This design was run with a modified .lib file in place of the original IHP SG13G2 PDK's. Gate delays, capacitances and power were changed (see the excerpt below), so these are not the results of the original IHP SG13G2. The PDK's .lef, .gds and wire RC files are unchanged.

### src/rtl/fetch_unit_ms.sv
// fetch_unit_ms: instruction fetch stage with multi-word instruction assembly.
// The stage holds the PC and reads an asynchronous-read instruction memory.
// An opcode word whose top OPC_W bits equal EXT_OPCODE is followed by
// EXT_WORDS immediate words. The stage collects all of these words into one
// registered bundle for decode. Redirects are prioritised. Interrupts are
// deferred to instruction boundaries.
//
// Ports:
//   clk, reset          clock; asynchronous active-high reset
//   imem_addr/rdata     memory address (equals PC) and same-cycle read data
//   stall               hold fetch state and outputs
//   exception           redirect to RESET_VEC (highest priority)
//   interrupt, set_int  hardware / software interrupt requests
//   pop_pc, pc_pop      redirect to popped return address
//   jmp, pc_jmp         redirect to jump target
//   instr_o, imm_o      opcode word and immediates (word 0 in the MS slot)
//   pc_o                address following the last word of the bundle
//   valid_o, int_o      bundle valid; first bundle after interrupt entry
module fetch_unit_ms #(
  parameter int unsigned ADDR_W     = 32,
  parameter int unsigned INSTR_W    = 16,
  parameter int unsigned OPC_W      = 4,
  parameter int unsigned EXT_OPCODE = 8,
  parameter int unsigned EXT_WORDS  = 1,
  parameter int unsigned RESET_VEC  = 32,
  parameter int unsigned INT_VEC    = 0
) (
  input  logic                         clk,
  input  logic                         reset,
  output logic [ADDR_W-1:0]            imem_addr,
  input  logic [INSTR_W-1:0]           imem_rdata,
  input  logic                         stall,
  input  logic                         exception,
  input  logic                         interrupt,
  input  logic                         set_int,
  input  logic                         pop_pc,
  input  logic [ADDR_W-1:0]            pc_pop,
  input  logic                         jmp,
  input  logic [ADDR_W-1:0]            pc_jmp,
  output logic [INSTR_W-1:0]           instr_o,
  output logic [EXT_WORDS*INSTR_W-1:0] imm_o,
  output logic [ADDR_W-1:0]            pc_o,
  output logic                         valid_o,
  output logic                         int_o
);

  localparam int unsigned CNT_W = (EXT_WORDS > 1) ? $clog2(EXT_WORDS) : 1;
  localparam logic [CNT_W-1:0] CNT_LAST = CNT_W'(EXT_WORDS - 1);

  typedef enum logic {OP, EXT} state_t;

  state_t                       state, state_n;
  logic [ADDR_W-1:0]            pc, pc_n, pc_inc;
  logic [CNT_W-1:0]             cnt, cnt_n;
  logic                         int_pending, int_pending_n;
  logic                         int_mark, int_mark_n;
  logic [INSTR_W-1:0]           instr_n;
  logic [EXT_WORDS*INSTR_W-1:0] imm_n;
  logic [ADDR_W-1:0]            pc_o_n;
  logic                         valid_n, int_n;

  logic redirect, take_int, is_ext_op, last_word;

  assign imem_addr = pc;
  assign pc_inc    = pc + ADDR_W'(1);
  assign redirect  = exception | pop_pc | jmp;
  // Interrupts are only taken at an instruction boundary, never mid-assembly.
  assign take_int  = int_pending && (state == OP) && !stall;
  assign is_ext_op = (imem_rdata[INSTR_W-1 -: OPC_W] == OPC_W'(EXT_OPCODE));
  assign last_word = (cnt == CNT_LAST);

  // State register
  always_ff @(posedge clk or posedge reset) begin
    if (reset) state <= OP;
    else       state <= state_n;
  end

  // Next-state logic
  always_comb begin
    state_n = state;
    if (redirect || take_int) begin
      state_n = OP;
    end else if (!stall) begin
      if (state == OP) begin
        if (is_ext_op) state_n = EXT;
      end else if (last_word) begin
        state_n = OP;
      end
    end
  end

  // Next values for the PC, the assembly counter and the output bundle
  always_comb begin
    pc_n          = pc;
    cnt_n         = cnt;
    int_pending_n = int_pending | interrupt | set_int;
    int_mark_n    = int_mark;
    instr_n       = instr_o;
    imm_n         = imm_o;
    pc_o_n        = pc_o;
    valid_n       = valid_o;
    int_n         = int_o;
    if (exception) begin
      pc_n          = ADDR_W'(RESET_VEC);
      valid_n       = 1'b0;
      int_n         = 1'b0;
      int_pending_n = 1'b0;
    end else if (pop_pc) begin
      pc_n    = pc_pop;
      valid_n = 1'b0;
      int_n   = 1'b0;
    end else if (jmp) begin
      pc_n    = pc_jmp;
      valid_n = 1'b0;
      int_n   = 1'b0;
    end else if (take_int) begin
      pc_n          = ADDR_W'(INT_VEC);
      valid_n       = 1'b0;
      int_n         = 1'b0;
      // A request arriving on the entry edge stays pending.
      int_pending_n = interrupt | set_int;
      int_mark_n    = 1'b1;
    end else if (!stall) begin
      pc_n    = pc_inc;
      valid_n = 1'b0;
      int_n   = 1'b0;
      if (state == OP) begin
        instr_n = imem_rdata;
        imm_n   = '0;
        if (is_ext_op) begin
          cnt_n = '0;
        end else begin
          pc_o_n     = pc_inc;
          valid_n    = 1'b1;
          int_n      = int_mark;
          int_mark_n = 1'b0;
        end
      end else begin
        // Immediate word cnt lands in slot cnt counted from the MS end.
        for (int unsigned i = 0; i < EXT_WORDS; i++) begin
          if (cnt == CNT_W'(i))
            imm_n[(EXT_WORDS-1-i)*INSTR_W +: INSTR_W] = imem_rdata;
        end
        if (last_word) begin
          pc_o_n     = pc_inc;
          valid_n    = 1'b1;
          int_n      = int_mark;
          int_mark_n = 1'b0;
        end else begin
          cnt_n = cnt + CNT_W'(1);
        end
      end
    end
  end

  // Datapath and output registers
  always_ff @(posedge clk or posedge reset) begin
    if (reset) begin
      pc          <= ADDR_W'(RESET_VEC);
      cnt         <= '0;
      int_pending <= 1'b0;
      int_mark    <= 1'b0;
      instr_o     <= '0;
      imm_o       <= '0;
      pc_o        <= '0;
      valid_o     <= 1'b0;
      int_o       <= 1'b0;
    end else begin
      pc          <= pc_n;
      cnt         <= cnt_n;
      int_pending <= int_pending_n;
      int_mark    <= int_mark_n;
      instr_o     <= instr_n;
      imm_o       <= imm_n;
      pc_o        <= pc_o_n;
      valid_o     <= valid_n;
      int_o       <= int_n;
    end
  end

endmodule

### config.mk
export PLATFORM = ihp-sg13g2
export DESIGN_NAME = fetch_unit_ms
export DESIGN_NICKNAME = d
export VERILOG_FILES = /design/src/rtl/fetch_unit_ms.sv
export SDC_FILE = /design/constraint.sdc
export NUM_CORES = 1
export LEC_CHECK = 0
export ABC_CLOCK_PERIOD_IN_PS = 2200
export BUFFER_PORTS_ARGS = -buffer_cell sg13g2_buf_2
export CORE_ASPECT_RATIO = 0.6
export CORE_UTILIZATION = 53
export CTS_CLUSTER_SIZE = 5
export DETAILED_ROUTE_END_ITERATION = 8
export LIB_FILES = /design/modified/sg13g2_stdcell_typ_1p20V_25C.lib
export PLACE_DENSITY = 0.83
export SLEW_MARGIN = 5
export SYNTH_ARGS = -nofsm -noshare
export SYNTH_HDL_FRONTEND = slang
export SYNTH_SLANG_ARGS = --single-unit
### constraint.sdc
create_clock -name clk -period 2.2 [get_ports clk]
set_input_delay 0.11 -clock clk [delete_from_list [all_inputs] [get_ports clk]]
set_output_delay 0.11 -clock clk [all_outputs]
set_load 0.005 [all_outputs]
### ihp-sg13g2_excerpts/config.mk
# Excerpt of ihp-sg13g2/config.mk
# A value set with ?= is a default, which the design's own settings replace.
export DONT_USE_CELLS += \
sg13g2_lgcp_1 \
sg13g2_sighold \
sg13g2_slgcp_1 \
sg13g2_dfrbp_2
export IO_PLACER_V ?= Metal2
export IO_PLACER_H ?= Metal3
export MIN_ROUTING_LAYER    ?= Metal2
export MAX_ROUTING_LAYER    ?= Metal5
### ihp-sg13g2_excerpts/tech.lef
# Excerpt of ihp-sg13g2/lef/sg13g2_tech.lef
LAYER Metal2
  TYPE ROUTING ;
  DIRECTION VERTICAL ;
  PITCH 0.48 ;
  WIDTH 0.20 ;
END Metal2
LAYER Metal3
  TYPE ROUTING ;
  DIRECTION HORIZONTAL ;
  PITCH 0.42 ;
  WIDTH 0.20 ;
END Metal3
LAYER Metal4
  TYPE ROUTING ;
  DIRECTION VERTICAL ;
  PITCH 0.48 ;
  WIDTH 0.20 ;
END Metal4
LAYER Metal5
  TYPE ROUTING ;
  DIRECTION HORIZONTAL ;
  PITCH 0.42 ;
  WIDTH 0.20 ;
END Metal5
# Excerpt of ihp-sg13g2/lef/sg13g2_stdcell.lef
SITE CoreSite
  CLASS CORE ;
  SIZE 0.48 BY 3.78 ;
END CoreSite
### ihp-sg13g2_excerpts/setRC.tcl
# Excerpt of ihp-sg13g2/setRC.tcl
# Resistance in kohm and capacitance in pF, per um of wire. Final timing uses extracted values instead.
set_layer_rc -layer Metal2 -resistance 2.53519E-03 -capacitance 1.69121E-04
set_layer_rc -layer Metal3 -resistance 1.54329E-03 -capacitance 1.82832E-04
set_layer_rc -layer Metal4 -resistance 6.31424E-04 -capacitance 1.66454E-04
set_layer_rc -layer Metal5 -resistance 6.84051E-04 -capacitance 8.57431E-05
set_wire_rc -signal -resistance 2.07259E-03 -capacitance 1.73072E-04
set_wire_rc -clock -resistance 2.48603E-03 -capacitance 1.44812E-04
### ihp-sg13g2_excerpts/modified/cells.lib
/* modified .lib: these are not the original PDK's values */
/* An excerpt, not the whole library; the values are the modified ones that the flow read. Cells:
   for some kinds of gate, the type with the most total area after synthesis (run 1). Some cells of
   the worst setup path after layout (run 1) are included. Some of that path's arcs have their delay
   table, with only the index points near the path's slews and loads. Of an arc's conditions, only
   those that set its delay on the path are kept. The other tables are samples, cut to their first
   index points. Other cells, attributes and tables are omitted. */
/* /design/modified/sg13g2_stdcell_typ_1p20V_25C.lib (modified) */
library (sg13g2_stdcell_typ_1p20V_25C) {
  delay_model : table_lookup;
  capacitive_load_unit (1,pf);
  leakage_power_unit : "1pW";
  time_unit : "1ns";
  voltage_unit : "1V";
  nom_voltage : 1.2;
  power_lut_template (POWER_7x7ds1) {
    variable_1 : input_transition_time;
    variable_2 : total_output_net_capacitance;
  }
  lu_table_template (TIMING_DELAY_7x7ds1) {
    variable_1 : input_net_transition;
    variable_2 : total_output_net_capacitance;
  }
  power_lut_template (passive_POWER_7x1ds1) {
    variable_1 : input_transition_time;
  }
  cell (sg13g2_a21oi_1) {
    area : 9.072;
    cell_leakage_power : 85.8578;
    pin (Y) {
      direction : "output";
      function : "!((A1*A2)+B1)";
      timing () {
        related_pin : "A1";
        timing_sense : negative_unate;
        timing_type : combinational;
        cell_rise (TIMING_DELAY_7x7ds1) {
          index_1 ("0.0186, 0.0966");
          index_2 ("0.001, 0.0234");
          values ( \
            "0.0483175, 0.184064", \
            "0.0748272, 0.217497" \
          );
        }
      }
      internal_power () {
        related_pin : "B1";
        rise_power (POWER_7x7ds1) {
          index_1 ("0.0186, 0.0966, 0.174");
          index_2 ("0.001, 0.0234");
          values ( \
            "0.00251345, 0.00301494", \
            "0.00244683, 0.00273601", \
            "0.00261942, 0.00265021" \
          );
        }
      }
    }
    pin (A1) {
      direction : "input";
      capacitance : 0.00400851;
    }
    pin (A2) {
      direction : "input";
      capacitance : 0.00405582;
    }
    pin (B1) {
      direction : "input";
      capacitance : 0.00382813;
    }
  }
  cell (sg13g2_and2_1) {
    area : 9.072;
    cell_leakage_power : 71.5572;
    pin (X) {
      direction : "output";
      function : "(A*B)";
    }
    pin (A) {
      direction : "input";
      capacitance : 0.00282224;
    }
    pin (B) {
      direction : "input";
      capacitance : 0.00281509;
    }
  }
  cell (sg13g2_and3_1) {
    area : 12.7008;
    pin (X) {
      direction : "output";
      function : "(A*B*C)";
      timing () {
        related_pin : "C";
        timing_sense : positive_unate;
        timing_type : combinational;
        cell_rise (TIMING_DELAY_7x7ds1) {
          index_1 ("0.0966, 0.174");
          index_2 ("0.001, 0.0234, 0.039");
          values ( \
            "0.19668, 0.309936, 0.375508", \
            "0.227641, 0.34307, 0.409017" \
          );
        }
      }
    }
    pin (A) {
      direction : "input";
      capacitance : 0.00281465;
    }
    pin (B) {
      direction : "input";
      capacitance : 0.002791;
    }
    pin (C) {
      direction : "input";
      capacitance : 0.00279995;
    }
  }
  cell (sg13g2_buf_1) {
    area : 7.2576;
    cell_leakage_power : 49.6426;
    pin (X) {
      direction : "output";
      function : "A";
      timing () {
        related_pin : "A";
        timing_sense : positive_unate;
        timing_type : combinational;
        cell_rise (TIMING_DELAY_7x7ds1) {
          index_1 ("0.0186, 0.0966, 0.174");
          index_2 ("0.001, 0.0234, 0.039");
          values ( \
            "0.0725633, 0.16836, 0.231981", \
            "0.121142, 0.217873, 0.281598", \
            "0.15153, 0.249337, 0.312941" \
          );
        }
      }
    }
    pin (A) {
      direction : "input";
      capacitance : 0.00226339;
    }
  }
  cell (sg13g2_dfrbpq_1) {
    area : 48.9888;
    cell_leakage_power : 296.099;
    pin (Q) {
      direction : "output";
      function : "IQ";
      timing () {
        related_pin : "CLK";
        timing_sense : non_unate;
        timing_type : rising_edge;
        cell_rise (TIMING_DELAY_7x7ds1) {
          index_1 ("0.0186, 0.0966");
          index_2 ("0.0234, 0.039, 0.0648");
          values ( \
            "0.194969, 0.233087, 0.296333", \
            "0.228538, 0.266758, 0.329688" \
          );
        }
      }
    }
    pin (CLK) {
      direction : "input";
      capacitance : 0.00321283;
      internal_power () {
        rise_power (passive_POWER_7x1ds1) {
          index_1 ("0.0186, 0.0966");
          values ( \
            "0.00872697, 0.0084218" \
          );
        }
      }
    }
    pin (D) {
      direction : "input";
      capacitance : 0.00164676;
    }
    pin (RESET_B) {
      direction : "input";
      capacitance : 0.00590053;
    }
    ff (IQ,IQN) {
      clear : "RESET_B'";
      clocked_on : "CLK";
      next_state : "D";
    }
  }
  cell (sg13g2_inv_1) {
    area : 5.4432;
    cell_leakage_power : 27.7214;
    pin (Y) {
      direction : "output";
      function : "!(A)";
      timing () {
        related_pin : "A";
        timing_sense : negative_unate;
        timing_type : combinational;
        cell_rise (TIMING_DELAY_7x7ds1) {
          index_1 ("0.0186, 0.0966, 0.174");
          index_2 ("0.001, 0.0234");
          values ( \
            "0.0180969, 0.0747093", \
            "0.0350534, 0.112094", \
            "0.0435242, 0.141706" \
          );
        }
      }
    }
    pin (A) {
      direction : "input";
      capacitance : 0.00286745;
    }
  }
  cell (sg13g2_mux2_1) {
    area : 18.144;
    cell_leakage_power : 93.6088;
    pin (X) {
      direction : "output";
      function : "(!S*A0)+(S*A1)";
      timing () {
        related_pin : "A0";
        timing_sense : positive_unate;
        timing_type : combinational;
        cell_rise (TIMING_DELAY_7x7ds1) {
          index_1 ("0.0186, 0.0966");
          index_2 ("0.001, 0.0234, 0.039");
          values ( \
            "0.0785401, 0.148746, 0.192875", \
            "0.113845, 0.184382, 0.228606" \
          );
        }
      }
    }
    pin (A0) {
      direction : "input";
      capacitance : 0.00266933;
    }
    pin (A1) {
      direction : "input";
      capacitance : 0.00276923;
    }
    pin (S) {
      direction : "input";
      capacitance : 0.0048483;
    }
  }
  cell (sg13g2_nand2_1) {
    area : 7.2576;
    cell_leakage_power : 40.6228;
    pin (Y) {
      direction : "output";
      function : "!(A*B)";
    }
    pin (A) {
      direction : "input";
      capacitance : 0.00291479;
    }
    pin (B) {
      direction : "input";
      capacitance : 0.0030079;
    }
  }
  cell (sg13g2_nand3_1) {
    area : 9.072;
    pin (Y) {
      direction : "output";
      function : "!(A*B*C)";
      timing () {
        related_pin : "C";
        timing_sense : negative_unate;
        timing_type : combinational;
        cell_fall (TIMING_DELAY_7x7ds1) {
          index_1 ("0.0966, 0.174");
          index_2 ("0.001, 0.0234");
          values ( \
            "0.0895243, 0.241664", \
            "0.10788, 0.270198" \
          );
        }
      }
    }
    pin (A) {
      direction : "input";
      capacitance : 0.00290857;
    }
    pin (B) {
      direction : "input";
      capacitance : 0.00303958;
    }
    pin (C) {
      direction : "input";
      capacitance : 0.00300896;
    }
  }
  cell (sg13g2_nor2_1) {
    area : 7.2576;
    cell_leakage_power : 53.071;
    pin (Y) {
      direction : "output";
      function : "!(A+B)";
      timing () {
        related_pin : "A";
        timing_sense : negative_unate;
        timing_type : combinational;
        cell_rise (TIMING_DELAY_7x7ds1) {
          index_1 ("0.0186, 0.0966, 0.174");
          index_2 ("0.001, 0.0234");
          values ( \
            "0.0666972, 0.274938", \
            "0.104321, 0.324424", \
            "0.124764, 0.367602" \
          );
        }
      }
    }
    pin (A) {
      direction : "input";
      capacitance : 0.00334475;
    }
    pin (B) {
      direction : "input";
      capacitance : 0.00321097;
    }
  }
  cell (sg13g2_o21ai_1) {
    area : 9.072;
    cell_leakage_power : 63.32;
    pin (Y) {
      direction : "output";
      function : "!((A1+A2)*B1)";
      timing () {
        related_pin : "A2";
        timing_sense : negative_unate;
        timing_type : combinational;
        cell_rise (TIMING_DELAY_7x7ds1) {
          index_1 ("0.0186, 0.0966, 0.174");
          index_2 ("0.001, 0.0234");
          values ( \
            "0.0953286, 0.352673", \
            "0.143273, 0.410747", \
            "0.176923, 0.467476" \
          );
        }
      }
      internal_power () {
        related_pin : "B1";
        rise_power (POWER_7x7ds1) {
          index_1 ("0.0186, 0.0966");
          index_2 ("0.001, 0.0234, 0.039");
          values ( \
            "0.00134639, 0.00175468, 0.00174862", \
            "0.00122446, 0.00156704, 0.00159802" \
          );
        }
      }
    }
    pin (A1) {
      direction : "input";
      capacitance : 0.00370871;
    }
    pin (A2) {
      direction : "input";
      capacitance : 0.00367466;
    }
    pin (B1) {
      direction : "input";
      capacitance : 0.00353059;
    }
  }
  cell (sg13g2_or3_1) {
    area : 12.7008;
    cell_leakage_power : 91.4423;
    pin (X) {
      direction : "output";
      function : "(A+B+C)";
      timing () {
        related_pin : "A";
        timing_sense : positive_unate;
        timing_type : combinational;
        cell_rise (TIMING_DELAY_7x7ds1) {
          index_1 ("0.0186, 0.0966");
          index_2 ("0.001, 0.0234");
          values ( \
            "0.0613286, 0.125587", \
            "0.10017, 0.164803" \
          );
        }
      }
    }
    pin (A) {
      direction : "input";
      capacitance : 0.00249046;
    }
    pin (B) {
      direction : "input";
      capacitance : 0.00242652;
    }
    pin (C) {
      direction : "input";
      capacitance : 0.00230696;
    }
  }
  cell (sg13g2_xnor2_1) {
    area : 14.5152;
    cell_leakage_power : 146.075;
    pin (Y) {
      direction : "output";
      function : "!(A^B)";
    }
    pin (A) {
      direction : "input";
      capacitance : 0.00607153;
    }
    pin (B) {
      direction : "input";
      capacitance : 0.00549537;
    }
  }
  cell (sg13g2_xor2_1) {
    area : 14.5152;
    pin (X) {
      direction : "output";
      function : "(A^B)";
      timing () {
        related_pin : "B";
        timing_sense : positive_unate;
        timing_type : combinational;
        when : "!A";
        cell_fall (TIMING_DELAY_7x7ds1) {
          index_1 ("0.0966, 0.174, 0.3294");
          index_2 ("0.001, 0.0234, 0.039");
          values ( \
            "0.164902, 0.256565, 0.308738", \
            "0.196147, 0.290116, 0.342914", \
            "0.240443, 0.339, 0.391898" \
          );
        }
      }
    }
    pin (A) {
      direction : "input";
      capacitance : 0.00620489;
    }
    pin (B) {
      direction : "input";
      capacitance : 0.00554646;
    }
  }
}
Results with the modified .lib:
# Word-level counts from Yosys, hierarchy flattened
# Index checks and enable logic that the tools add are counted.
# word_totals
output_inout_bits	98
inputBits	88
regBits	102
# op_classes
muxes	43
reduce_logical	10
n_bitwise	11
eq_ne	8
add_sub_neg	2
# op_table
operator	n
32-bit 2-to-1 mux	8
1-bit 2-to-1 mux	33
32-bit by 1-bit adder with 32-bit output (second input constant)	1
16-bit 2-to-1 mux	2
6-bit AND reduction	4
7-bit AND reduction	1
1-bit inverter	6
5-bit by 1-bit != test with 1-bit output (second input constant)	1
1-bit OR	5
4-bit == test (second input constant)	1
2-bit by 1-bit != test with 1-bit output (second input constant)	2
2-bit != test (second input constant)	2
3-bit by 2-bit != test with 1-bit output (second input constant)	1
3-bit != test (second input constant)	1
1-bit logical AND	2
2-bit nonzero test	1
1-bit adder (second input constant)	1
1-bit zero test	1
1-bit logical OR	1

# Depth between registers and ports, before layout
# Gate-level depths: netlist (run 1).
# logic_depth
depth_word	8
ltp_mapped	10
mapped_depth_nobuf	6

# Worst setup path after synthesis (run 1)
# Ideal clock, no wire load.
# synth_path
path_type	flip-flop to flip-flop
startpoint	register pc[17], in the netlist imem_addr[17]
endpoint	register pc[31], in the netlist imem_addr[31]
stages_incl_launch_ff	10
arrival_ns	1.817
path_buffers	3
path_slack_ns	0.255
t_required_ns	2.072
synth_period_minus_slack_ns	1.945
cell_sequence	dfrbpq_1 -> buf_2 -> and4_1 -> buf_2 -> and3_1 -> and4_1 -> buf_2 -> nand3_1 -> xor2_1 -> o21ai_1
# synth_via
elab_chain_len	6
# synth_rtl
element	line	rtl
start, declared	53	logic [ADDR_W-1:0] pc, pc_n, pc_inc;
start signal, assigned	159	pc <= ADDR_W'(RESET_VEC);
start signal, assigned	169	pc <= pc_n;
32-bit by 1-bit adder with 32-bit output	65	assign pc_inc = pc + ADDR_W'(1);
32-bit 2-to-1 mux	123	end else if (!stall) begin
32-bit 2-to-1 mux	116	end else if (take_int) begin
32-bit 2-to-1 mux	112	end else if (jmp) begin
32-bit 2-to-1 mux	108	end else if (pop_pc) begin
32-bit 2-to-1 mux	103	if (exception) begin
# No other way between the ends. The select of a mux whose other input is x is not followed.
# A chain may end at the register's enable or synchronous reset.

# Final worst setup path (run 1)
# layout_path
startpoint	register pc[16], in the netlist imem_addr[16]
endpoint	register pc[31], in the netlist imem_addr[31]
# Same word-level chain as after synthesis.

# Use of the excerpt's cells after synthesis (run 1)
# synth_cells_by_type
lib_cell	n	total_area_um2
dfrbpq_1	101	4947.9
o21ai_1	66	598.8
a21oi_1	53	480.8
nor2_1	64	464.5
nand2_1	60	435.5
mux2_1	22	399.2
xnor2_1	21	304.8
buf_1	36	261.3
nand3_1	23	208.7
xor2_1	10	145.2
inv_1	19	103.4
or3_1	7	88.9
and2_1	9	81.6
and3_1	2	25.4
types not in the excerpt (17)	131	1441.8
all cells	624	9987.6

# Slew, load and delay along the final worst setup path (run 1)
# With extracted wires. A load is pins plus wire; the timer also models wire resistance, so a delay can differ from the table's value at that load.
# layout_launch
path_type	flip-flop to flip-flop
launch_clk_at_ns	0.4618
# layout_arcs
lib_cell	arc	edge_in_out	input_wire_delay_ns	input_transition_ns	fanout	output_load_pF	arc_delay_ns
dfrbpq_1	CLK to Q	rise to rise	0.0000	0.0504	7	0.0400	0.2489
and4_1	B to X	rise to rise	0.0011	0.1473	2	0.0182	0.3536
and3_1	C to X	rise to rise	0.0004	0.1458	4	0.0226	0.3265
and4_2	D to X	rise to rise	0.0005	0.1600	6	0.0336	0.4250
nand3_1	C to Y	rise to fall	0.0009	0.1540	1	0.0097	0.1651
xor2_1	B to X	fall to fall	0.0001	0.1575	2	0.0138	0.2426
o21ai_1	A2 to Y	fall to rise	0.0002	0.1704	1	0.0042	0.2168
# layout_path_end
arrival_ns	2.4436
t_required_ns	2.5290
path_slack_ns	0.0854

Results with the modified .lib:
==> reports/qor.txt, run 1 <==
=================================================================================
Register clock-pin slew on the reported worst setup and hold paths          50 ps
Final-layout fill cell count                                                  790
Most frequent cell after synthesis                                   sg13g2_dfrbpq_1
Final Hold Violating Endpoints                                                  0
Flops & latches, synth                                                        101
Count of unresolved DRC violations after routing                                0
Origin of the worst min-delay path                                     pc_pop[23]
Non-filler cells, final                                                       918
Final setup violation count                                                     0
DRT Wirelength                                                           28600 um
CP Max Fanout                                                                   7
Number of antenna violations at the first check in global routing               0
Initial Util                                                                0.554
First-pass GRT wire length                                               43200 um
Total number of clock tree sinks                                              101
Maxcap violations                                                               0
Inserted tap cell count                                                         0
Net count, final                                                              997
Setup TNS                                                                    0 ps
Largest cells by area after synthesis                                sg13g2_dfrbpq_1 (50%), sg13g2_o21ai_1 (6.0%), sg13g2_a21oi_1 (4.8%)
Mean instance size in the synthesized netlist                          16.0 sq um
Die height                                                                 141 um
HPWL reported at the end of detailed placement                           21800 um
Data arrival at the endpoint of the critical path                         2440 ps
Clock buffers created by TritonCTS                                             17
TritonRoute pass-1 iters                                                        5
Via count of the first global-routing pass                                   6043
Antenna fix cells                                                               0
Area of combinational cells with multiple inputs                       4510 sq um
Worst max-slew margin expressed relative to the limit                       0.834
Post-route cell area                                                  13500 sq um
GR Overflow Total                                                               0
Leakage power total                                                        186 nW
Cell count after synthesis                                                    624
Final antenna-violating net count                                               0
Reg2reg setup slack                                                         90 ps
# IOs                                                                         186
Count of standard-cell rows                                                    27
Number of max-fanout violations in the final report                             1
Wire length the detailed router placed on Metal2                         13400 um
Input/output buffers                                                          185
Maximum clock insertion buffer count                                            2
Power per cell area                                                   363 nW/um^2
Maximum clock rate                                                        473 MHz
Critical path type                                                   flop to flop
Final Slew Violations                                                           0
Footprint of the flip-flops and latches                                4950 sq um
Clock H-tree levels                                                             4
Routed wl Metal4                                                          1680 um
Unrepaired setup endpoints after global routing                              true
Post-placement setup slack                                                49.5 ps
Largest area contributor in the synthesized netlist                  sg13g2_dfrbpq_1
Metal3 Wirelength                                                        13400 um
Area of placed instances                                              11900 sq um
Path type of the worst min-delay path                                input port to flop
Count of placed standard cells including taps                                 842
TritonCTS clock tree                                                         done
1st-iter DRT viols                                                            632
Part of the cycle the worst path needs                                      0.961
Via Count                                                                    5966
Final min period                                                          2110 ps
Slew at the pin closest to its max-slew limit                              416 ps
Yosys top cell area share                                                   0.495
Min Hold Slack                                                            27.5 ps
Number of stages on the worst hold path                                         4
Endpoint with the worst hold slack                                   imem_addr[23]$_DFFE_PP0P_
Synth-to-layout area growth                                                 35.6%
Synthesis warning total                                                         1
Ranking of synthesized cells by instance count                       sg13g2_dfrbpq_1 (101), sg13g2_o21ai_1 (66), sg13g2_nor2_1 (64)
Reg2Reg Depth                                                                   6
Skew-Pair Late Insertion Delay                                             470 ps
Setup ws final                                                            85.4 ps
Endpoint class of the critical path                                          flop
Crit start category                                                          flop
Count of different cell masters after synthesis                                31
Maximum number of pins on one net before global-route repair                   17
Die Footprint                                                         30000 sq um
Clock tree root driver cell                                          sg13g2_buf_8
Horizontal extent of the die                                               212 um
Required time of the critical path                                        2530 ps
Final Power                                                               4.92 mW
Predominant post-synthesis flop cell                                 sg13g2_dfrbpq_1
Placeable core area                                                   18000 sq um
Total routing usage reported by global routing                              0.127
Post-synthesis sequential area ratio                                        0.495
Syn nets                                                                      712
Result of the run                                                    finished with violations
Routability cong.                                                           0.561
Endpoint of the worst-slack reg-to-reg timing path                   imem_addr[31]$_DFFE_PP0P_
Post-synth design cell area                                            9990 sq um
Maximum ir drop on the vdd rail                                           5.14 mV
Share of the core filled with cells in the final layout                     0.751
Failing checks                                                       max-fanout violations
Start of the worst register-to-register path                         imem_addr[16]$_DFFE_PP0P_
Worst setup skew after layout                                             8.73 ps
Avg WL per Cell                                                           31.2 um
Ratio of cells with drive above 1 in the final layout                       0.254
Via density                                                                  6.50
=================================================================================
==> registers in the layout (all words and copies together), names as in the netlist <==
signal / count
imem_addr: 32
pc_o: 32
imm_o: 16
instr_o: 16
int_mark: 1
int_o: 1
int_pending: 1
state: 1
valid_o: 1
==> area by class of cell <==
type	instances	share of cell area
multi-input cells	450	0.333
repair buffers	320	0.227
inverters	19	0.00764
clock buffers	28	0.0671
flip-flops and latches	101	0.365
==> placed cells by master, fill, tap and decap left out, drive strengths merged, types with 7 or more instances in the layout <==
| master | Yosys | layout |
|---|---|---|
| nand3 | 23 | 23 |
| buf | 54 | 308 |
| nor2 | 66 | 66 |
| xor2 | 10 | 10 |
| and2 | 9 | 9 |
| nand2b | 15 | 15 |
| nand2 | 60 | 60 |
| inv | 19 | 19 |
| nor3 | 18 | 18 |
| a21oi | 53 | 53 |
| dfrbpq | 101 | 101 |
| or3 | 7 | 7 |
| a221oi | 13 | 13 |
| nand4 | 11 | 11 |
| dlygate4sd3 | 0 | 40 |
| a22oi | 18 | 18 |
| mux2 | 22 | 22 |
| o21ai | 66 | 66 |
| xnor2 | 21 | 21 |
| nor4 | 11 | 11 |
==> how the worst max path moves through the flow <==
stage                                   start                        end  slack [ps]  cells after the start
floorplan                               reset   imem_addr[0]$_DFFE_PP0P_         170                      1
global placement     imem_addr[1]$_DFFE_PP0P_       pc_o[13]$_DFFE_PP0P_         170                      7
global route        imem_addr[16]$_DFFE_PP0P_  imem_addr[31]$_DFFE_PP0P_          -9                      6
finish              imem_addr[16]$_DFFE_PP0P_  imem_addr[31]$_DFFE_PP0P_          90                      6
detailed placement                     pop_pc       pc_o[18]$_DFFE_PP0P_          50                      9
CTS                  imem_addr[2]$_DFFE_PP0P_  imem_addr[31]$_DFFE_PP0P_          10                      6
==> routing by layer <==
metal / vias to the layer above / track usage / share of wire
Metal5: - / 0 / 0.0033
Metal3: 297 / 0.210 / 0.47
Metal2: 2821 / 0.301 / 0.47
Metal1: 2838 / - / -
Metal4: 10 / 0.00651 / 0.059
==> logic make-up after synthesis <==
logic type,after synthesis,synth area share
simple gates,242,0.212
xor+xnor,31,0.0451
mux,22,0.0400
compound gates,155,0.153
flops,101,0.495
buf+inv,73,0.0543
==> critical path, stage by stage, from the launching register on <==
cell and delay [ps]:
sg13g2_dfrbpq_1 250, sg13g2_and4_1 350, sg13g2_and3_1 330, sg13g2_and4_2 430, sg13g2_nand3_1 170, sg13g2_xor2_1 240, sg13g2_o21ai_1 220
==> timing repair <==
item	CTS	global route
endpoints found under the hold margin	50	0
setup endpoints to repair	1	16
gates resized for setup	0	5
setup buffers	1	7
pin swaps	1	5
hold buffers	40	0
==> where the power goes <==
part / switching [mW] / internal (mW) / total, mW
registers: 0.131 / 2.22 / 2.35
clock network: 0.609 / 1.25 / 1.86
logic: 0.352 / 0.354 / 0.706
No activity file was read; power rests on OpenSTA's default activity.
==> run 2, diff against run 1 <==
- PLACE_DENSITY: 0.83 -> 0.84
Results with the modified .lib:
==> reports/qor.txt, run 2 (synthesis gave the netlist of run 1 again) <==
=================================================================================
Die height                                                                 141 um   unchanged
GRT busiest layer                                                          Metal2   unchanged
Count of standard-cell rows                                                    27   unchanged
Net switching power                                                       1.10 mW   was 1.09 mW
Leakage power total                                                        187 nW   was 186 nW
Total routing usage reported by global routing                              0.128   was 0.127
# IOs                                                                         186   unchanged
Die Footprint                                                         30000 sq um   unchanged
Skew-Pair Late Insertion Delay                                             460 ps   was 470 ps
Total number of clock tree sinks                                              101   unchanged
Final-layout fill cell count                                                  777   was 790
Reg2Reg Depth                                                                   6   unchanged
Maximum clock rate                                                        465 MHz   was 473 MHz
Fraction of power consumed by combinational cells                           0.143   was 0.144
DRT Wirelength                                                           29100 um   was 28600 um
Via count of the first global-routing pass                                   6097   was 6043
Synth-to-layout area growth                                                 35.1%   was 35.6%
Power per cell area                                                   364 nW/um^2   was 363 nW/um^2
Slew at the pin closest to its max-slew limit                              490 ps   was 416 ps
Number of antenna violations at the first check in global routing               0   unchanged
Maximum clock insertion buffer count                                            2   unchanged
Maximum number of pins on one net before global-route repair                   17   unchanged
Switching part of the total power                                           0.223   was 0.222
1st-iter DRT viols                                                            481   was 632
Share of the core filled with cells in the final layout                     0.749   was 0.751
Horizontal extent of the die                                               212 um   unchanged
Antenna fix cells                                                               0   unchanged
Maxcap violations                                                               0   unchanged
Ratio of cells with drive above 1 in the final layout                       0.252   was 0.254
Post-placement setup slack                                                48.7 ps   was 49.5 ps
Count of unresolved DRC violations after routing                                0   unchanged
GR Overflow Total                                                               0   unchanged
Endpoint of the most critical setup path                             imem_addr[31]$_DFFE_PP0P_   unchanged
Post-route cell area                                                  13500 sq um   about the same
Start of the worst register-to-register path                         imem_addr[10]$_DFFE_PP0P_   was imem_addr[16]$_DFFE_PP0P_
Final setup violation count                                                     0   unchanged
Worst setup skew after layout                                             4.76 ps   was 8.73 ps
HPWL reported at the end of detailed placement                           22400 um   was 21800 um
Cells traversed along the worst timing path                          and4_1 > and2_1 > and4_2 > nand3_1 > xor2_1 > o21ai_1   was and4_1 > and3_1 > and4_2 > nand3_1 > xor2_1 > o21ai_1
Maximum ir drop on the vdd rail                                           9.58 mV   was 5.14 mV
Sequential group share of total power                                       0.478   about the same
Clock H-tree levels                                                             4   unchanged
Input/output buffers                                                          185   unchanged
Number of max-fanout violations in the final report                             1   unchanged
Part of the cycle the worst path needs                                      0.978   was 0.961
Avg WL per Cell                                                           31.8 um   was 31.2 um
Inserted tap cell count                                                         0   unchanged
Register clock-pin slew on the reported worst setup and hold paths          50 ps   about the same
Via Count                                                                    6000   was 5966
Area of placed instances                                              11900 sq um   about the same
Clock buffers created by TritonCTS                                             17   unchanged
Critical path type                                                   flop to flop   unchanged
Setup ws final                                                            48.2 ps   was 85.4 ps
Net count, final                                                              994   was 997
Endpoint of the worst-slack reg-to-reg timing path                   imem_addr[31]$_DFFE_PP0P_   unchanged
Slowest stage cell on the critical path                              sg13g2_and4_2   unchanged
Commonest non-fill, non-tap cells in the layout                      sg13g2_buf_2 (193), sg13g2_dfrbpq_1 (101), sg13g2_buf_1 (83)   was sg13g2_buf_2 (194), sg13g2_dfrbpq_1 (101), sg13g2_buf_1 (83)
Reg2reg setup slack                                                         50 ps   was 90 ps
TritonCTS clock tree                                                         done   unchanged
Via density                                                                  6.56   was 6.50
Result of the run                                                    finished with violations   unchanged
Int Power                                                                 3.82 mW   about the same
Clk pwr share                                                               0.378   about the same
Final Hold Violating Endpoints                                                  0   unchanged
CP Max Fanout                                                                   8   was 7
Path type of the worst min-delay path                                input port to flop   unchanged
Crit start category                                                          flop   unchanged
Worst max-slew margin expressed relative to the limit                       0.804   was 0.834
Clock tree root driver cell                                          sg13g2_buf_8   unchanged
Final min period                                                          2150 ps   was 2110 ps
Count of placed standard cells including taps                                 844   was 842
Global Route Metal3 Usage                                                   0.209   was 0.210
Routability cong.                                                           0.567   was 0.561
Endpoint class of the critical path                                          flop   unchanged
Failing checks                                                       max-fanout violations   unchanged
Non-filler cells, final                                                       915   was 918
First-pass GRT wire length                                               43500 um   was 43200 um
Initial Util                                                                0.554   unchanged
Required time of the critical path                                        2530 ps   about the same
Unrepaired setup endpoints after global routing                             false   was true
Setup TNS                                                                    0 ps   unchanged
Metal2 Resource Use GR                                                      0.308   was 0.301
Final Slew Violations                                                           0   unchanged
Commonest non-fill, non-tap cell in the layout                       sg13g2_buf_2   unchanged
TritonRoute pass-1 iters                                                        4   was 5
Slowest Stage Delay on Critical Path                                       430 ps   about the same
Area of combinational cells with multiple inputs                       4500 sq um   was 4510 sq um
Placeable core area                                                   18000 sq um   unchanged
Global routing Metal4 resource utilization                                0.00515   was 0.00651
Data arrival at the endpoint of the critical path                         2480 ps   was 2440 ps
Final antenna-violating net count                                               0   unchanged
First element of the critical path                                   imem_addr[10]$_DFFE_PP0P_   was imem_addr[16]$_DFFE_PP0P_
Footprint of the flip-flops and latches                                4950 sq um   unchanged
=================================================================================
-- run 2: changes by cell type in the layout (fill, tap and decap cells not counted) --
cell and change:
sg13g2_buf_8 +1, sg13g2_buf_2 -1, sg13g2_nor3_1 +1, sg13g2_nor3_2 -1
sg13g2_and2_1 +1, sg13g2_dlygate4sd3_1 -3, sg13g2_and2_2 -1
-- run 2: layout make-up --
type | count | area share
Sequential cell | 101 | 0.367
Multi-Input combinational cell | 450 | 0.334
Timing Repair Buffer | 317 | 0.225
Clock buffer | 28 | 0.0673
Inverter | 19 | 0.00766
-- run 2: power groups by stage --
stage | clock network [mW] | logic (mW) | registers [mW]
after floorplan | 0 | 0.292 | 2.35
after global placement | 0 | 0.634 | 2.36
after detailed placement | 0 | 0.656 | 2.37
after CTS | 1.86 | 0.701 | 2.35
after global routing | 1.95 | 0.766 | 2.37
final | 1.86 | 0.704 | 2.35
-- run 2: worst min-delay path by stage --
stage | start | end | slack (ps) | cells past startpoint
4_1_cts | pc_jmp[8] | imem_addr[8]$_DFFE_PP0P_ | 2 | 3
3_3_place_gp | int_o$_DFFE_PP0P_ | int_o$_DFFE_PP0P_ | 270 | 2
3_5_place_dp | instr_o[4]$_DFFE_PP0P_ | instr_o[4]$_DFFE_PP0P_ | 280 | 1
2_1_floorplan | imem_rdata[0] | instr_o[0]$_DFFE_PP0P_ | 240 | 1
5_1_grt | pc_pop[27] | imem_addr[27]$_DFFE_PP0P_ | 2 | 4
6_report | pc_pop[11] | imem_addr[11]$_DFFE_PP0P_ | 10 | 3
-- run 2: per-stage QoR --
step	hold slack [ps]	total power [mW]
final	12.6	4.92
after global routing	2.14	5.09
after CTS	2.25	4.91
after detailed placement	285	3.03
after global placement	268	3.00
after floorplan	237	2.64
-- run 2: per-layer routing --
layer,wire length [um],vias up,share of wire
Metal1,-,2833,-
Metal2,13800,2817,0.47
Metal3,13500,334,0.47
Metal4,1520,16,0.052
Metal5,242,-,0.0083
-- run 2: critical path: cells and delay by family, from the launching register on --
family	cells	cell delay [ps]
XOR/XNOR	1	240
AO/OA/AOI/OAI	1	200
flip-flops	1	250
AND/OR/NAND/NOR	4	1320
-- run 2: what timing repair did --
| action | in CTS | in global routing |
|---|---|---|
| hold buffers | 37 | 0 |
| setup buffers | 0 | 6 |
| hold endpoints to repair | 46 | 0 |
| resized for setup | 0 | 2 |
| endpoints found under the setup margin | 0 | 12 |
==> run 3, diff against run 2 <==
- REMOVE_ABC_BUFFERS: default -> 1
Results with the modified .lib:
==> reports/qor.txt, run 3 (synthesis gave the netlist of run 1 again) <==
=================================================================================
Required time of the critical path                                        2530 ps   about the same
Die Footprint                                                         30000 sq um   unchanged
Area of placed instances                                              11900 sq um   about the same
Inserted tap cell count                                                         0   unchanged
Count of unresolved DRC violations after routing                                0   unchanged
First element of the critical path                                   imem_addr[10]$_DFFE_PP0P_   unchanged
Result of the run                                                    finished with violations   unchanged
Worst setup skew after layout                                             3.35 ps   was 4.76 ps
Commonest non-fill, non-tap cells in the layout                      sg13g2_buf_2 (188), sg13g2_dfrbpq_1 (101), sg13g2_buf_1 (84)   was sg13g2_buf_2 (193), sg13g2_dfrbpq_1 (101), sg13g2_buf_1 (83)
Synth-to-layout area growth                                                 35.5%   was 35.1%
Reg2Reg Depth                                                                   6   unchanged
Register clock-pin slew on the reported worst setup and hold paths          50 ps   about the same
Worst max-slew margin expressed relative to the limit                       0.783   was 0.804
Crit start category                                                          flop   unchanged
Final Hold Violating Endpoints                                                  0   unchanged
Final Slew Violations                                                           0   unchanged
Path type of the worst min-delay path                                input port to flop   unchanged
Endpoint class of the critical path                                          flop   unchanged
Number of antenna violations at the first check in global routing               0   unchanged
Share of the core filled with cells in the final layout                     0.751   was 0.749
Net count, final                                                              995   was 994
Clock tree root driver cell                                          sg13g2_buf_8   unchanged
Count of standard-cell rows                                                    27   unchanged
Endpoint of the worst-slack reg-to-reg timing path                   imem_addr[31]$_DFFE_PP0P_   unchanged
Via count of the first global-routing pass                                   5909   was 6097
Total number of clock tree sinks                                              101   unchanged
Final min period                                                          2130 ps   was 2150 ps
Maximum clock insertion buffer count                                            2   unchanged
Die height                                                                 141 um   unchanged
Clock buffers created by TritonCTS                                             17   unchanged
Commonest non-fill, non-tap cell in the layout                       sg13g2_buf_2   unchanged
Non-filler cells, final                                                       916   was 915
Maxcap violations                                                               0   unchanged
Final setup violation count                                                     0   unchanged
DRT Wirelength                                                           28000 um   was 29100 um
GR Overflow Total                                                               0   unchanged
Maximum ir drop on the vdd rail                                           7.24 mV   was 9.58 mV
Footprint of the flip-flops and latches                                4950 sq um   unchanged
Horizontal extent of the die                                               212 um   unchanged
Origin of the worst min-delay path                                     pc_jmp[10]   was pc_pop[11]
Final antenna-violating net count                                               0   unchanged
CP Max Fanout                                                                   8   unchanged
Initial Util                                                                0.554   unchanged
Failing checks                                                       max-fanout violations   unchanged
First-pass GRT wire length                                               42300 um   was 43500 um
Routability cong.                                                           0.573   was 0.567
Endpoint of the most critical setup path                             imem_addr[31]$_DFFE_PP0P_   unchanged
Reg2reg setup slack                                                         70 ps   was 50 ps
Antenna fix cells                                                               0   unchanged
TritonCTS clock tree                                                         done   unchanged
Number of max-fanout violations in the final report                             1   unchanged
Avg WL per Cell                                                           30.6 um   was 31.8 um
Leakage power total                                                        189 nW   was 187 nW
1st-iter DRT viols                                                            462   was 481
Via Count                                                                    5886   was 6000
Part of the cycle the worst path needs                                      0.970   was 0.978
Count of placed standard cells including taps                                 843   was 844
# IOs                                                                         186   unchanged
Clock H-tree levels                                                             4   unchanged
Start of the worst register-to-register path                         imem_addr[10]$_DFFE_PP0P_   unchanged
Input/output buffers                                                          185   unchanged
TritonRoute pass-1 iters                                                        5   was 4
Area of combinational cells with multiple inputs                       4520 sq um   was 4500 sq um
Critical path type                                                   flop to flop   unchanged
Placeable core area                                                   18000 sq um   unchanged
Maximum number of pins on one net before global-route repair                   17   unchanged
Power per cell area                                                   363 nW/um^2   was 364 nW/um^2
Maximum clock rate                                                        469 MHz   was 465 MHz
Data arrival at the endpoint of the critical path                         2460 ps   was 2480 ps
Total routing usage reported by global routing                              0.124   was 0.128
HPWL reported at the end of detailed placement                           21500 um   was 22400 um
Skew-Pair Late Insertion Delay                                             460 ps   about the same
Number of stages on the worst hold path                                         3   unchanged
Via density                                                                  6.43   was 6.56
Ratio of cells with drive above 1 in the final layout                       0.251   was 0.252
Final-layout fill cell count                                                  750   was 777
Slew at the pin closest to its max-slew limit                              545 ps   was 490 ps
Post-route cell area                                                  13500 sq um   about the same
=================================================================================
==> run 3: what timing repair did <==
item | in CTS | in global routing
gates resized for setup | 0 | 7
setup endpoints to repair | 0 | 27
hold buffers | 41 | 0
endpoints found under the hold margin | 49 | 0
setup buffers | 0 | 4
==> run 3: how the worst min path moves through the flow <==
stage,end
5_1_grt,imem_addr[10]$_DFFE_PP0P_
4_1_cts,imem_addr[0]$_DFFE_PP0P_
6_report,imem_addr[10]$_DFFE_PP0P_
2_1_floorplan,int_pending$_DFF_PP0_
3_3_place_gp,int_o$_DFFE_PP0P_
3_5_place_dp,int_o$_DFFE_PP0P_
==> run 3: layer usage <==
layer   global-route usage  up-vias  wire [um]
Metal5            0.000815        -         50
Metal4             0.00379        2       1460
Metal3               0.199      298      12600
Metal2               0.305     2746      13900
Metal1                   -     2840          -
==> run 3: power breakdown <==
group | switching [mW] | internal [mW]
sequential | 0.133 | 2.22
clock | 0.606 | 1.25
combinational | 0.351 | 0.354
total | 1.09 | 3.82
==> run 3: area by class of cell <==
cell class	instances	share of cell area
Timing Repair Buffer	318	0.226
Multi-Input combinational cell	450	0.334
Inverter	19	0.00764
Clock buffer	28	0.0671
Sequential cell	101	0.366
==> run 3: worst max-delay path, cell delays in order, from the launching register on <==
cell	delay, ps
sg13g2_dfrbpq_1	260
sg13g2_and4_2	390
sg13g2_and2_1	300
sg13g2_and4_2	460
sg13g2_nand3_1	170
sg13g2_xor2_1	220
sg13g2_o21ai_1	190
==> run 3: metrics by stage <==
stage               power (mW)  TNS [ps]  setup slack (ps)  hold slack, ps
floorplan                 2.62    -91380             -2070             160
global placement          2.99         0              94.5             278
detailed placement        3.02     -23.9             -23.9             284
CTS                       4.92         0              20.9           0.524
global route              5.09     -21.6             -18.7            11.1
finish                    4.91         0              66.6            17.7
